==> config.mk <==
export PLATFORM = asap7
export DESIGN_NAME = operand_writeback
export DESIGN_NICKNAME = d
export VERILOG_FILES = /design/src/rtl/operand_writeback.sv
export SDC_FILE = /design/constraint.sdc
export NUM_CORES = 1
export LEC_CHECK = 0
export BUFFER_PORTS_ARGS = -buffer_cell BUFx2_ASAP7_75t_R
export CORE_MARGIN = 1.5
export CORE_UTILIZATION = 30
export CORNER = BC
export CTS_CLUSTER_DIAMETER = 25
export DETAILED_ROUTE_END_ITERATION = 7
export PLACE_DENSITY_LB_ADDON = 0.05
export SETUP_SLACK_MARGIN = 20.0
export SLEW_MARGIN = 20
export SYNTH_ARGS = -nofsm -noshare
export SYNTH_HDL_FRONTEND = slang
export SYNTH_SLANG_ARGS = --single-unit
==> constraint.sdc <==
# times in ps, capacitances in fF
create_clock -name clk -period 225 [get_ports clk]
set_input_delay 45 -clock clk [delete_from_list [all_inputs] [get_ports clk]]
set_output_delay 45 -clock clk [all_outputs]
set_load 1 [all_outputs]
==> src/rtl/operand_writeback.sv <==
// ============================================================================
// Module   : operand_writeback
// Purpose  : Decodes the destination field of a fetched instruction and stores
//            the result to the register file or to memory.
// Revision : 1.0
// ============================================================================
`default_nettype none

module operand_writeback #(
  parameter int DATA_W = 16,
  parameter int ADDR_W = 8,
  parameter int RIDX_W = 4
) (
  input  logic              clk,
  input  logic              clr,
  input  logic              wb_valid,
  output logic              wb_ready,
  input  logic [47:0]       inst,
  input  logic [DATA_W-1:0] result,
  output logic [RIDX_W-1:0] reg_rd_idx,
  input  logic [DATA_W-1:0] reg_rd_data,
  output logic              reg_we,
  output logic [RIDX_W-1:0] reg_wr_idx,
  output logic [DATA_W-1:0] reg_wdata,
  output logic              mem_we,
  output logic [ADDR_W-1:0] mem_addr,
  output logic [DATA_W-1:0] mem_wdata,
  output logic              busy,
  output logic              done,
  output logic              err
);

  typedef enum logic [2:0] {
    IDLE   = 3'd0,
    IDX_RD = 3'd1,
    WR_REG = 3'd2,
    WR_MEM = 3'd3,
    DONE   = 3'd4,
    ERR    = 3'd5
  } state_t;

  localparam logic [1:0] MODE_REG = 2'b00;
  localparam logic [1:0] MODE_MEM = 2'b01;
  localparam logic [1:0] MODE_IDX = 2'b10;

  state_t              state_q, state_d;
  logic [ADDR_W-1:0]   base_q, base_d;
  logic                wb_ready_q, wb_ready_d;
  logic [RIDX_W-1:0]   reg_rd_idx_q, reg_rd_idx_d;
  logic                reg_we_q, reg_we_d;
  logic [RIDX_W-1:0]   reg_wr_idx_q, reg_wr_idx_d;
  logic [DATA_W-1:0]   reg_wdata_q, reg_wdata_d;
  logic                mem_we_q, mem_we_d;
  logic [ADDR_W-1:0]   mem_addr_q, mem_addr_d;
  logic [DATA_W-1:0]   mem_wdata_q, mem_wdata_d;
  logic                busy_q, busy_d;
  logic                done_q, done_d;
  logic                err_q, err_d;

  // Opcode words and the high byte of the index register play no part here.
  logic unused_bits;
  assign unused_bits = ^{inst[47:18], reg_rd_data[DATA_W-1:ADDR_W]};

  always_comb begin
    state_d      = state_q;
    base_d       = base_q;
    reg_rd_idx_d = reg_rd_idx_q;
    reg_wr_idx_d = reg_wr_idx_q;
    reg_wdata_d  = reg_wdata_q;
    mem_addr_d   = mem_addr_q;
    mem_wdata_d  = mem_wdata_q;

    case (state_q)
      IDLE: begin
        if (wb_valid) begin
          case (inst[17:16])
            MODE_REG: begin
              state_d      = WR_REG;
              reg_wr_idx_d = inst[3:0];
              reg_wdata_d  = result;
            end
            MODE_MEM: begin
              state_d     = WR_MEM;
              mem_addr_d  = inst[15:8];
              mem_wdata_d = result;
            end
            MODE_IDX: begin
              state_d      = IDX_RD;
              reg_rd_idx_d = inst[7:4];
              base_d       = inst[15:8];
              mem_wdata_d  = result;
            end
            default: state_d = ERR;
          endcase
        end
      end
      IDX_RD: begin
        // Carry out of the address sum is dropped: the address space wraps.
        mem_addr_d = base_q + reg_rd_data[ADDR_W-1:0];
        state_d    = WR_MEM;
      end
      WR_REG:  state_d = DONE;
      WR_MEM:  state_d = DONE;
      DONE:    state_d = IDLE;
      ERR:     state_d = IDLE;
      default: state_d = IDLE;
    endcase

    // Status and strobes are decoded from the next state so they register in step with it.
    wb_ready_d = (state_d == IDLE);
    busy_d     = (state_d != IDLE);
    reg_we_d   = (state_d == WR_REG);
    mem_we_d   = (state_d == WR_MEM);
    done_d     = (state_d == DONE) || (state_d == ERR);
    err_d      = (state_d == ERR);
  end

  always_ff @(posedge clk) begin
    if (clr) begin
      state_q      <= IDLE;
      base_q       <= '0;
      wb_ready_q   <= 1'b1;
      reg_rd_idx_q <= '0;
      reg_we_q     <= 1'b0;
      reg_wr_idx_q <= '0;
      reg_wdata_q  <= '0;
      mem_we_q     <= 1'b0;
      mem_addr_q   <= '0;
      mem_wdata_q  <= '0;
      busy_q       <= 1'b0;
      done_q       <= 1'b0;
      err_q        <= 1'b0;
    end else begin
      state_q      <= state_d;
      base_q       <= base_d;
      wb_ready_q   <= wb_ready_d;
      reg_rd_idx_q <= reg_rd_idx_d;
      reg_we_q     <= reg_we_d;
      reg_wr_idx_q <= reg_wr_idx_d;
      reg_wdata_q  <= reg_wdata_d;
      mem_we_q     <= mem_we_d;
      mem_addr_q   <= mem_addr_d;
      mem_wdata_q  <= mem_wdata_d;
      busy_q       <= busy_d;
      done_q       <= done_d;
      err_q        <= err_d;
    end
  end

  assign wb_ready   = wb_ready_q;
  assign reg_rd_idx = reg_rd_idx_q;
  assign reg_we     = reg_we_q;
  assign reg_wr_idx = reg_wr_idx_q;
  assign reg_wdata  = reg_wdata_q;
  assign mem_we     = mem_we_q;
  assign mem_addr   = mem_addr_q;
  assign mem_wdata  = mem_wdata_q;
  assign busy       = busy_q;
  assign done       = done_q;
  assign err        = err_q;

endmodule

`default_nettype wire

# After elaboration in Yosys (flattened, before gate mapping)

Cells that the tools add are included.

Add/subtract/negate cells: 1
Equality and inequality tests: 11
Muxes and demuxes: 6
Reductions and logical operators: 12

Operator list:

| cell                                                                    | count |
|---|---|
| 3-bit case mux with 3 select lines                                      | 2 |
| 8-bit two-way mux                                                       | 2 |
| 8-bit case mux with 2 select lines                                      | 1 |
| 3-bit by 2-bit == test with 1-bit output, second input constant         | 4 |
| 3-bit AND reduction                                                     | 4 |
| 8-bit adder                                                             | 1 |
| 3-bit == test, second input constant                                    | 2 |
| 3-bit logical NOT                                                       | 2 |
| 2-bit OR reduction                                                      | 2 |
| 3-bit by 1-bit == test with 1-bit output, second input constant         | 1 |
| 3-bit two-way mux                                                       | 1 |
| 3-bit nonzero test                                                      | 1 |
| 2-bit by 1-bit == test with 1-bit output, second input constant         | 1 |
| 2-bit == test, second input constant                                    | 1 |
| 2-bit logical NOT                                                       | 1 |
| 2-bit by 1-bit inequality test with 1-bit output, second input constant | 1 |
| 2-bit inequality test, second input constant                            | 1 |
| 2-bit nonzero test                                                      | 1 |
| 1-bit logical OR                                                        | 1 |

Register bits after elaboration: 65
Input bits: 83

# Logic depth before layout (Yosys ltp)

Gate-level depths: netlist of the first run.

Depth in word-level cells: 6
Gate-level depth with buffers: 8

# Worst setup path after synthesis of the first run

No wires, ideal clock.

Kind: input to register
From: input port reg_rd_data[0]
To: register mem_addr_q[4] (netlist: mem_addr[4])
Library setup time: 15.2 ps
Arrival time: 177.8 ps
Data required time: 209.8 ps
Setup slack: 32.0 ps
Cell stages on the path: 8
Buffers on the path: 0
Cells stage by stage: INVx1 NOR2x1 FAx1 INVx1 MAJx2 MAJx2 XOR2x2 OA211x2

Longest elaborated chain between the ends: 2

RTL lines:

| what                               | RTL line | text |
|---|---|---|
| from (decl)                        | 21       | `input logic [DATA_W-1:0] reg_rd_data,` |
| 8-bit adder                        | 99       | `mem_addr_d = base_q + reg_rd_data[ADDR_W-1:0];` |
| 8-bit case mux with 2 select lines | 73       | `case (state_q)` |
| to (signal assigned)               | 142      | `mem_addr_q <= mem_addr_d;` |
| to (decl)                          | 54       | `logic [ADDR_W-1:0] mem_addr_q, mem_addr_d;` |

No other way between the ends.
A chain may end at the register's enable or synchronous reset.

# Worst setup path after layout of the first run

From: register state_q[2]
To: register reg_wdata_q[12] (netlist: reg_wdata[12])

Longest elaborated chain between the ends: 2

RTL lines:

| what                                 | RTL line | text |
|---|---|---|
| from (decl)                          | 46       | `state_t state_q, state_d;` |
| from (signal assigned)               | 134      | `state_q <= state_d;` |
| 3-bit logical NOT                    | 73       |  |
| 3-bit AND reduction (no source line) | --       |  |
| to (signal assigned)                 | 140      | `reg_wdata_q <= reg_wdata_d;` |
| to (decl)                            | 52       | `logic [DATA_W-1:0] reg_wdata_q, reg_wdata_d;` |

No other way between the ends.

==> run_results.csv, run 1 <==
group,metric,value,unit
clocking,clock_sinks,64,
yosys,yosys_warnings,1,
clocking,cts_made_buffers,9,
critical_path,crit_arrival,237,ps
routing,vias,3144,
yosys,synthArstFlopShare,0,
cells_and_area,n_antenna_cell,0,
critical_path,crit_path_start_kind,"flop",
cells_and_area,fin_nets,518,
clocking,cts_max_level,3,
power,p_per_area,21600,nW/um^2
routing,wl_per_cell,1.93,microns
clocking,clkSlewWorstSetupHoldPaths,16,ps
routing,routed_wl,1020,microns
yosys,synth_comb_area_leader,"compound AO/OA/AOI/OAI gates",
routing,drcViolationCount,0,
timing,skew,2.36,ps
clocking,ctsHoldBuffers,0,
cells_and_area,final_cell_mix,"BUFx2, INVx1, DFFHQNx1",
floorplanning,die_h,15.0,microns
yosys,synthCells,334,
cells_and_area,layout_commonest_cell,"BUFx2",
yosys,yosys.area_share.simple,0.142,
yosys,synthFlopType,"DFFHQNx1",
yosys,synthXorXnorAreaFrac,0.0489,
floorplanning,die-area,224,sq um
floorplanning,core,139,sq um
cells_and_area,final_cells,525,
critical_path,crit_fanout,41,
floorplanning,fp.dieW,15.0,microns
timing,rsz0062_at_grt,"false",
yosys,syn-num-nets,418,
placed_design,routabilityCongestion,0.522,
timing,setup_tns,0,ps
floorplanning,io_pins,137,
timing,finalSetupViolCount,0,
floorplanning,placement_rows,43,
flow_run,maxCapViolCount,0,
routing,drtIter0Drc,62,
timing,slew_violations,0,
timing,slew_headroom,0.732,
global_routing,grt_pass1_wl,1580,microns
global_routing,grt_usage,0.0560,
routing,antenna_left,0,
clocking,tritoncts,"built",
min_path,hp-class,"in2reg",
cells_and_area,final_util,0.392,
timing,fin_crit_sh,0.880,
yosys,yosysUniqueCellTypes,30,
power,power.leakage,33.9,nW
placed_design,post-place-cells,509,
clocking,post-cts-setup-buffers,0,
power,power,0.00118,W
global_routing,gr-total-overflow,0,
timing,fmax,5.05,GHz
clocking,clockBufferDepth,2,
global_routing,grt_max_degree,42,
global_routing,grt_pass1_vias,3048,
critical_path,slowest_delay,46,ps
timing,holdWs,15.0,ps
routing,dr.pass1.iters,3,
timing,tightestPinTransition,85.9,ps
placed_design,portBuffers,98,
timing,finalHoldViolations,0,
clocking,post_cts_resized,0,
power,ir_worst_vdd,5.19,mV
yosys,ys_seq_area_frac,0.435,
routing,via_per_inst,5.99,
placed_design,place_hpwl,752,microns
critical_path,critPathKind,"reg2reg",
cells_and_area,areaGrowthSynthToFinish,26.5,%
yosys,synth-compound-area-share,0.245,
critical_path,cp_data_required_time,264,ps
critical_path,cp_top_family,"simple AND/OR/NAND/NOR gates",
yosys,synth_area,42.9,sq um
yosys,syn_area_per_cell,0.129,sq um
critical_path,path_cells,"AND4x1 -> INVx1 -> OR3x1 -> BUFx6f -> NAND2x1 -> OA211x2",
critical_path,cpMaxStageDelayCell,"DFFHQNx1",
cells_and_area,drive_gt1_frac,0.476,
critical_path,path_buf_inv,2,
critical_path,worst_setup_path_end_kind,"flop",
clocking,insertion_delay,46,ps
status,status,"finished, final reports clean",
clocking,cts_root_buf,"BUFx4",
floorplanning,initial_utilization,0.310,
timing,timing.final.crit_period,198,ps
yosys,ys_ff_latch,64,
yosys,synthAdderAreaFrac,0.0170,
-- worst paths after layout --
path	from	depth (start not counted)	slack (ps)	endpoint
worst max-delay path	state_q[2]	6	27	reg_wdata[12]
worst max register to register	state_q[2]	6	27	reg_wdata[12]
worst min register to register	mem_addr[1]	1	41	mem_addr[1]
worst min-delay path	clr	2	15	mem_addr[6]
-- stage by stage --
stage | setup slack, ps | instance area (sq um)
6_report | 27.1 | 54.3
5_1_grt | 22.1 | 54.3
4_1_cts | 30.0 | 54.3
3_5_place_dp | 11.3 | 52.1
3_3_place_gp | 11.0 | 52.1
2_1_floorplan | 32.0 | 42.9
-- logic make-up after synthesis --
logic type,Yosys count
fa+ha+maj,5
buf+inv,93
flops,64
simple gates,67
compound gates,92
xor+xnor,13
-- layout make-up --
| cell class | count | area (sq um) |
|---|---|---|
| Inverter | 72 | 3.15 |
| Clock buffer | 13 | 1.94 |
| Tap cell | 86 | 2.51 |
| Fill cell | 758 | 84.3 |
| Clock inverter | 3 | 0.219 |
| Sequential cell | 64 | 18.7 |
| Timing Repair Buffer | 110 | 8.37 |
| Multi-Input combinational cell | 177 | 19.4 |
-- flip-flops by register name (all words and copies together) (netlist names) --
| signal | cells |
|---|---|
| reg_rd_idx | 4 |
| reg_wdata | 16 |
| mem_addr | 8 |
| reg_we | 1 |
| reg_wr_idx | 4 |
| base_q | 8 |
| state_q | 3 |
| err | 1 |
| mem_wdata | 16 |
| wb_ready | 1 |
| mem_we | 1 |
| busy | 1 |
-- synthesized netlist by cell type, drive strengths merged, types with 2 or more instances --
master  count  area share
OA21        4      0.0095
XOR2        4       0.015
OR3         7       0.014
NAND2      42       0.086
AO21       19       0.039
DFFHQN     64        0.43
OAI22       2      0.0068
OA211      56        0.15
AOI211      3       0.012
NOR2        2      0.0041
MAJ         4       0.012
AND4        3      0.0071
OAI21       2      0.0054
BUF        21       0.039
INV        72       0.073
AND2        4       0.011
OR2         2      0.0041
AND3        5       0.010
XNOR2       9       0.034
AOI21       3      0.0082
-- power by group --
part	total, W	internal [W]	switching [W]
sequential	0.000508	0.000488	0.0000207
combinational	0.000267	0.000145	0.000122
clock	0.000400	0.000231	0.000169
total	0.00118	0.000864	0.000311
-- layer usage --
metal / routed length, microns / part of all wire / track usage
M2: 448 / 0.44 / 0.123
M3: 406 / 0.40 / 0.0932
M4: 95 / 0.094 / 0.0308
M5: 64 / 0.063 / 0.0312
M6: 0 / 0 / 0
M7: 0 / 0 / 0
(Power assumes the default switching activity.)
==> run 2, diff against run 1 <==
- GPL_TIMING_DRIVEN: default -> 0
==> run_results.csv, run 2 (synthesis gave the netlist of run 1 again) <==
group,metric,value,unit
cells_and_area,n_antenna_cell,0,
critical_path,rrSetupSlack,26,ps
global_routing,grt_util_m4,0.0390,
power,power.leakage,33.4,nW
critical_path,path_cells,"NOR2x1 -> FAx1 -> INVx1 -> MAJx2 -> MAJx2 -> XOR2x2 -> OA211x2",
timing,holdWs,17.2,ps
clocking,post-cts-setup-buffers,0,
critical_path,crit_top_cell,"MAJx2",
cells_and_area,areaGrowthSynthToFinish,25.7,%
floorplanning,initial_utilization,0.310,
global_routing,gr-total-overflow,0,
global_routing,grt_max_degree,11,
timing,timing.final.crit_period,199,ps
placed_design,portBuffers,96,
timing,rsz0062_at_grt,"false",
power,ir_worst_vdd,5.25,mV
status,status,"finished, final reports clean",
timing,finalHoldViolations,0,
cells_and_area,fin_nets,525,
critical_path,worstRegToRegCells,7,
routing,drcViolationCount,0,
cells_and_area,final_cell_mix,"BUFx2, INVx1, DFFHQNx1",
flow_run,maxCapViolCount,0,
routing,vias,3128,
routing,via_per_inst,5.89,
critical_path,crit_arrival,237,ps
clocking,cts_max_level,3,
global_routing,grt_usage,0.0593,
clocking,clkSlewWorstSetupHoldPaths,15,ps
floorplanning,io_pins,137,
timing,skew,2.33,ps
timing,fin_crit_sh,0.885,
global_routing,m2_usage,0.132,
min_path,holdPathStages,2,
critical_path,worst_setup_path_end_kind,"flop",
global_routing,m3_usage,0.100,
routing,antenna_left,0,
clocking,post_cts_resized,0,
clocking,ctsHoldBuffers,0,
timing,fmax,5.02,GHz
critical_path,critPathKind,"reg2reg",
critical_path,cp_top_family,"adder cells",
placed_design,place_hpwl,829,microns
global_routing,grt_pass1_wl,1640,microns
power,power,0.00107,W
min_path,hp-start,"inst[17]",
routing,dr.pass1.iters,3,
floorplanning,die_h,15.0,microns
critical_path,reg2reg_from,"base_q[0]",
clocking,cts_made_buffers,9,
global_routing,grt_pass1_vias,3045,
placed_design,routabilityCongestion,0.530,
routing,wl_per_cell,2.02,microns
clocking,clock_sinks,64,
critical_path,slowest_delay,50,ps
floorplanning,die-area,224,sq um
critical_path,crit_path_start_kind,"flop",
placed_design,place_area,52.4,sq um
cells_and_area,layout_commonest_cell,"BUFx2",
routing,routed_wl,1070,microns
floorplanning,core,139,sq um
clocking,insertion_delay,46,ps
critical_path,crit_fanout,4,
routing,drtIter0Drc,54,
critical_path,cp_data_required_time,263,ps
critical_path,cpMaxStageDelayCell,"DFFHQNx1",
timing,slew_violations,0,
clocking,tritoncts,"built",
critical_path,path_buf_inv,1,
floorplanning,placement_rows,43,
timing,setup_tns,0,ps
timing,fin_ws,25.9,ps
min_path,hold_end,"err",
cells_and_area,fin_area,53.9,sq um
cells_and_area,drive_gt1_frac,0.483,
clocking,cts_root_buf,"BUFx4",
power,p_per_area,19900,nW/um^2
clocking,clockBufferDepth,2,
global_routing,grt_busiest_layer,"M2",
floorplanning,fp.dieW,15.0,microns
timing,finalSetupViolCount,0,
critical_path,crit_cells,7,
timing,slew_headroom,0.808,
timing,tightestPinTransition,61.6,ps
critical_path,timing.rr.end,"mem_addr[4]",
min_path,hp-class,"in2reg",
placed_design,pre_cts_slack,9.08,ps
run 2: routing by layer:
metal	vias up	routed length (microns)
M1	1308	-
M2	1610	464
M4	55	106
M5	0	53
M7	-	0
M6	0	0
M3	155	445
run 2: how the worst max path moves through the flow:
stage | start | to | slack, ps
2_1_floorplan | reg_rd_data[0] | mem_addr[4] | 32
3_3_place_gp | reg_rd_data[0] | mem_addr[4] | 11
3_5_place_dp | reg_rd_data[0] | mem_addr[4] | 9
4_1_cts | base_q[0] | mem_addr[4] | 27
5_1_grt | base_q[0] | mem_addr[4] | 20
6_report | base_q[0] | mem_addr[4] | 26
run 2: through the flow:
step / utilization / std cells
after global routing: 0.389 / 531
after floorplan: - / 334
after detailed placement: 0.378 / 516
final: 0.389 / 531
after CTS: 0.389 / 531
after global placement: 0.378 / 516
run 2: cell type report:
| type | count | area, sq um |
|---|---|---|
| tap | 86 | 2.51 |
| fill | 726 | 84.6 |
| timing repair buffer | 96 | 7.00 |
| buffer | 21 | 1.68 |
| inverter | 72 | 3.15 |
| sequential | 64 | 18.7 |
| clock buffer | 15 | 1.52 |
| multi-input combinational | 177 | 19.4 |
run 2: power breakdown:
part	leakage [nW]	internal, W	switching (W)
logic	21.9	0.000143	0.000124
clock network	1.13	0.000153	0.000144
registers	10.4	0.000489	0.0000207
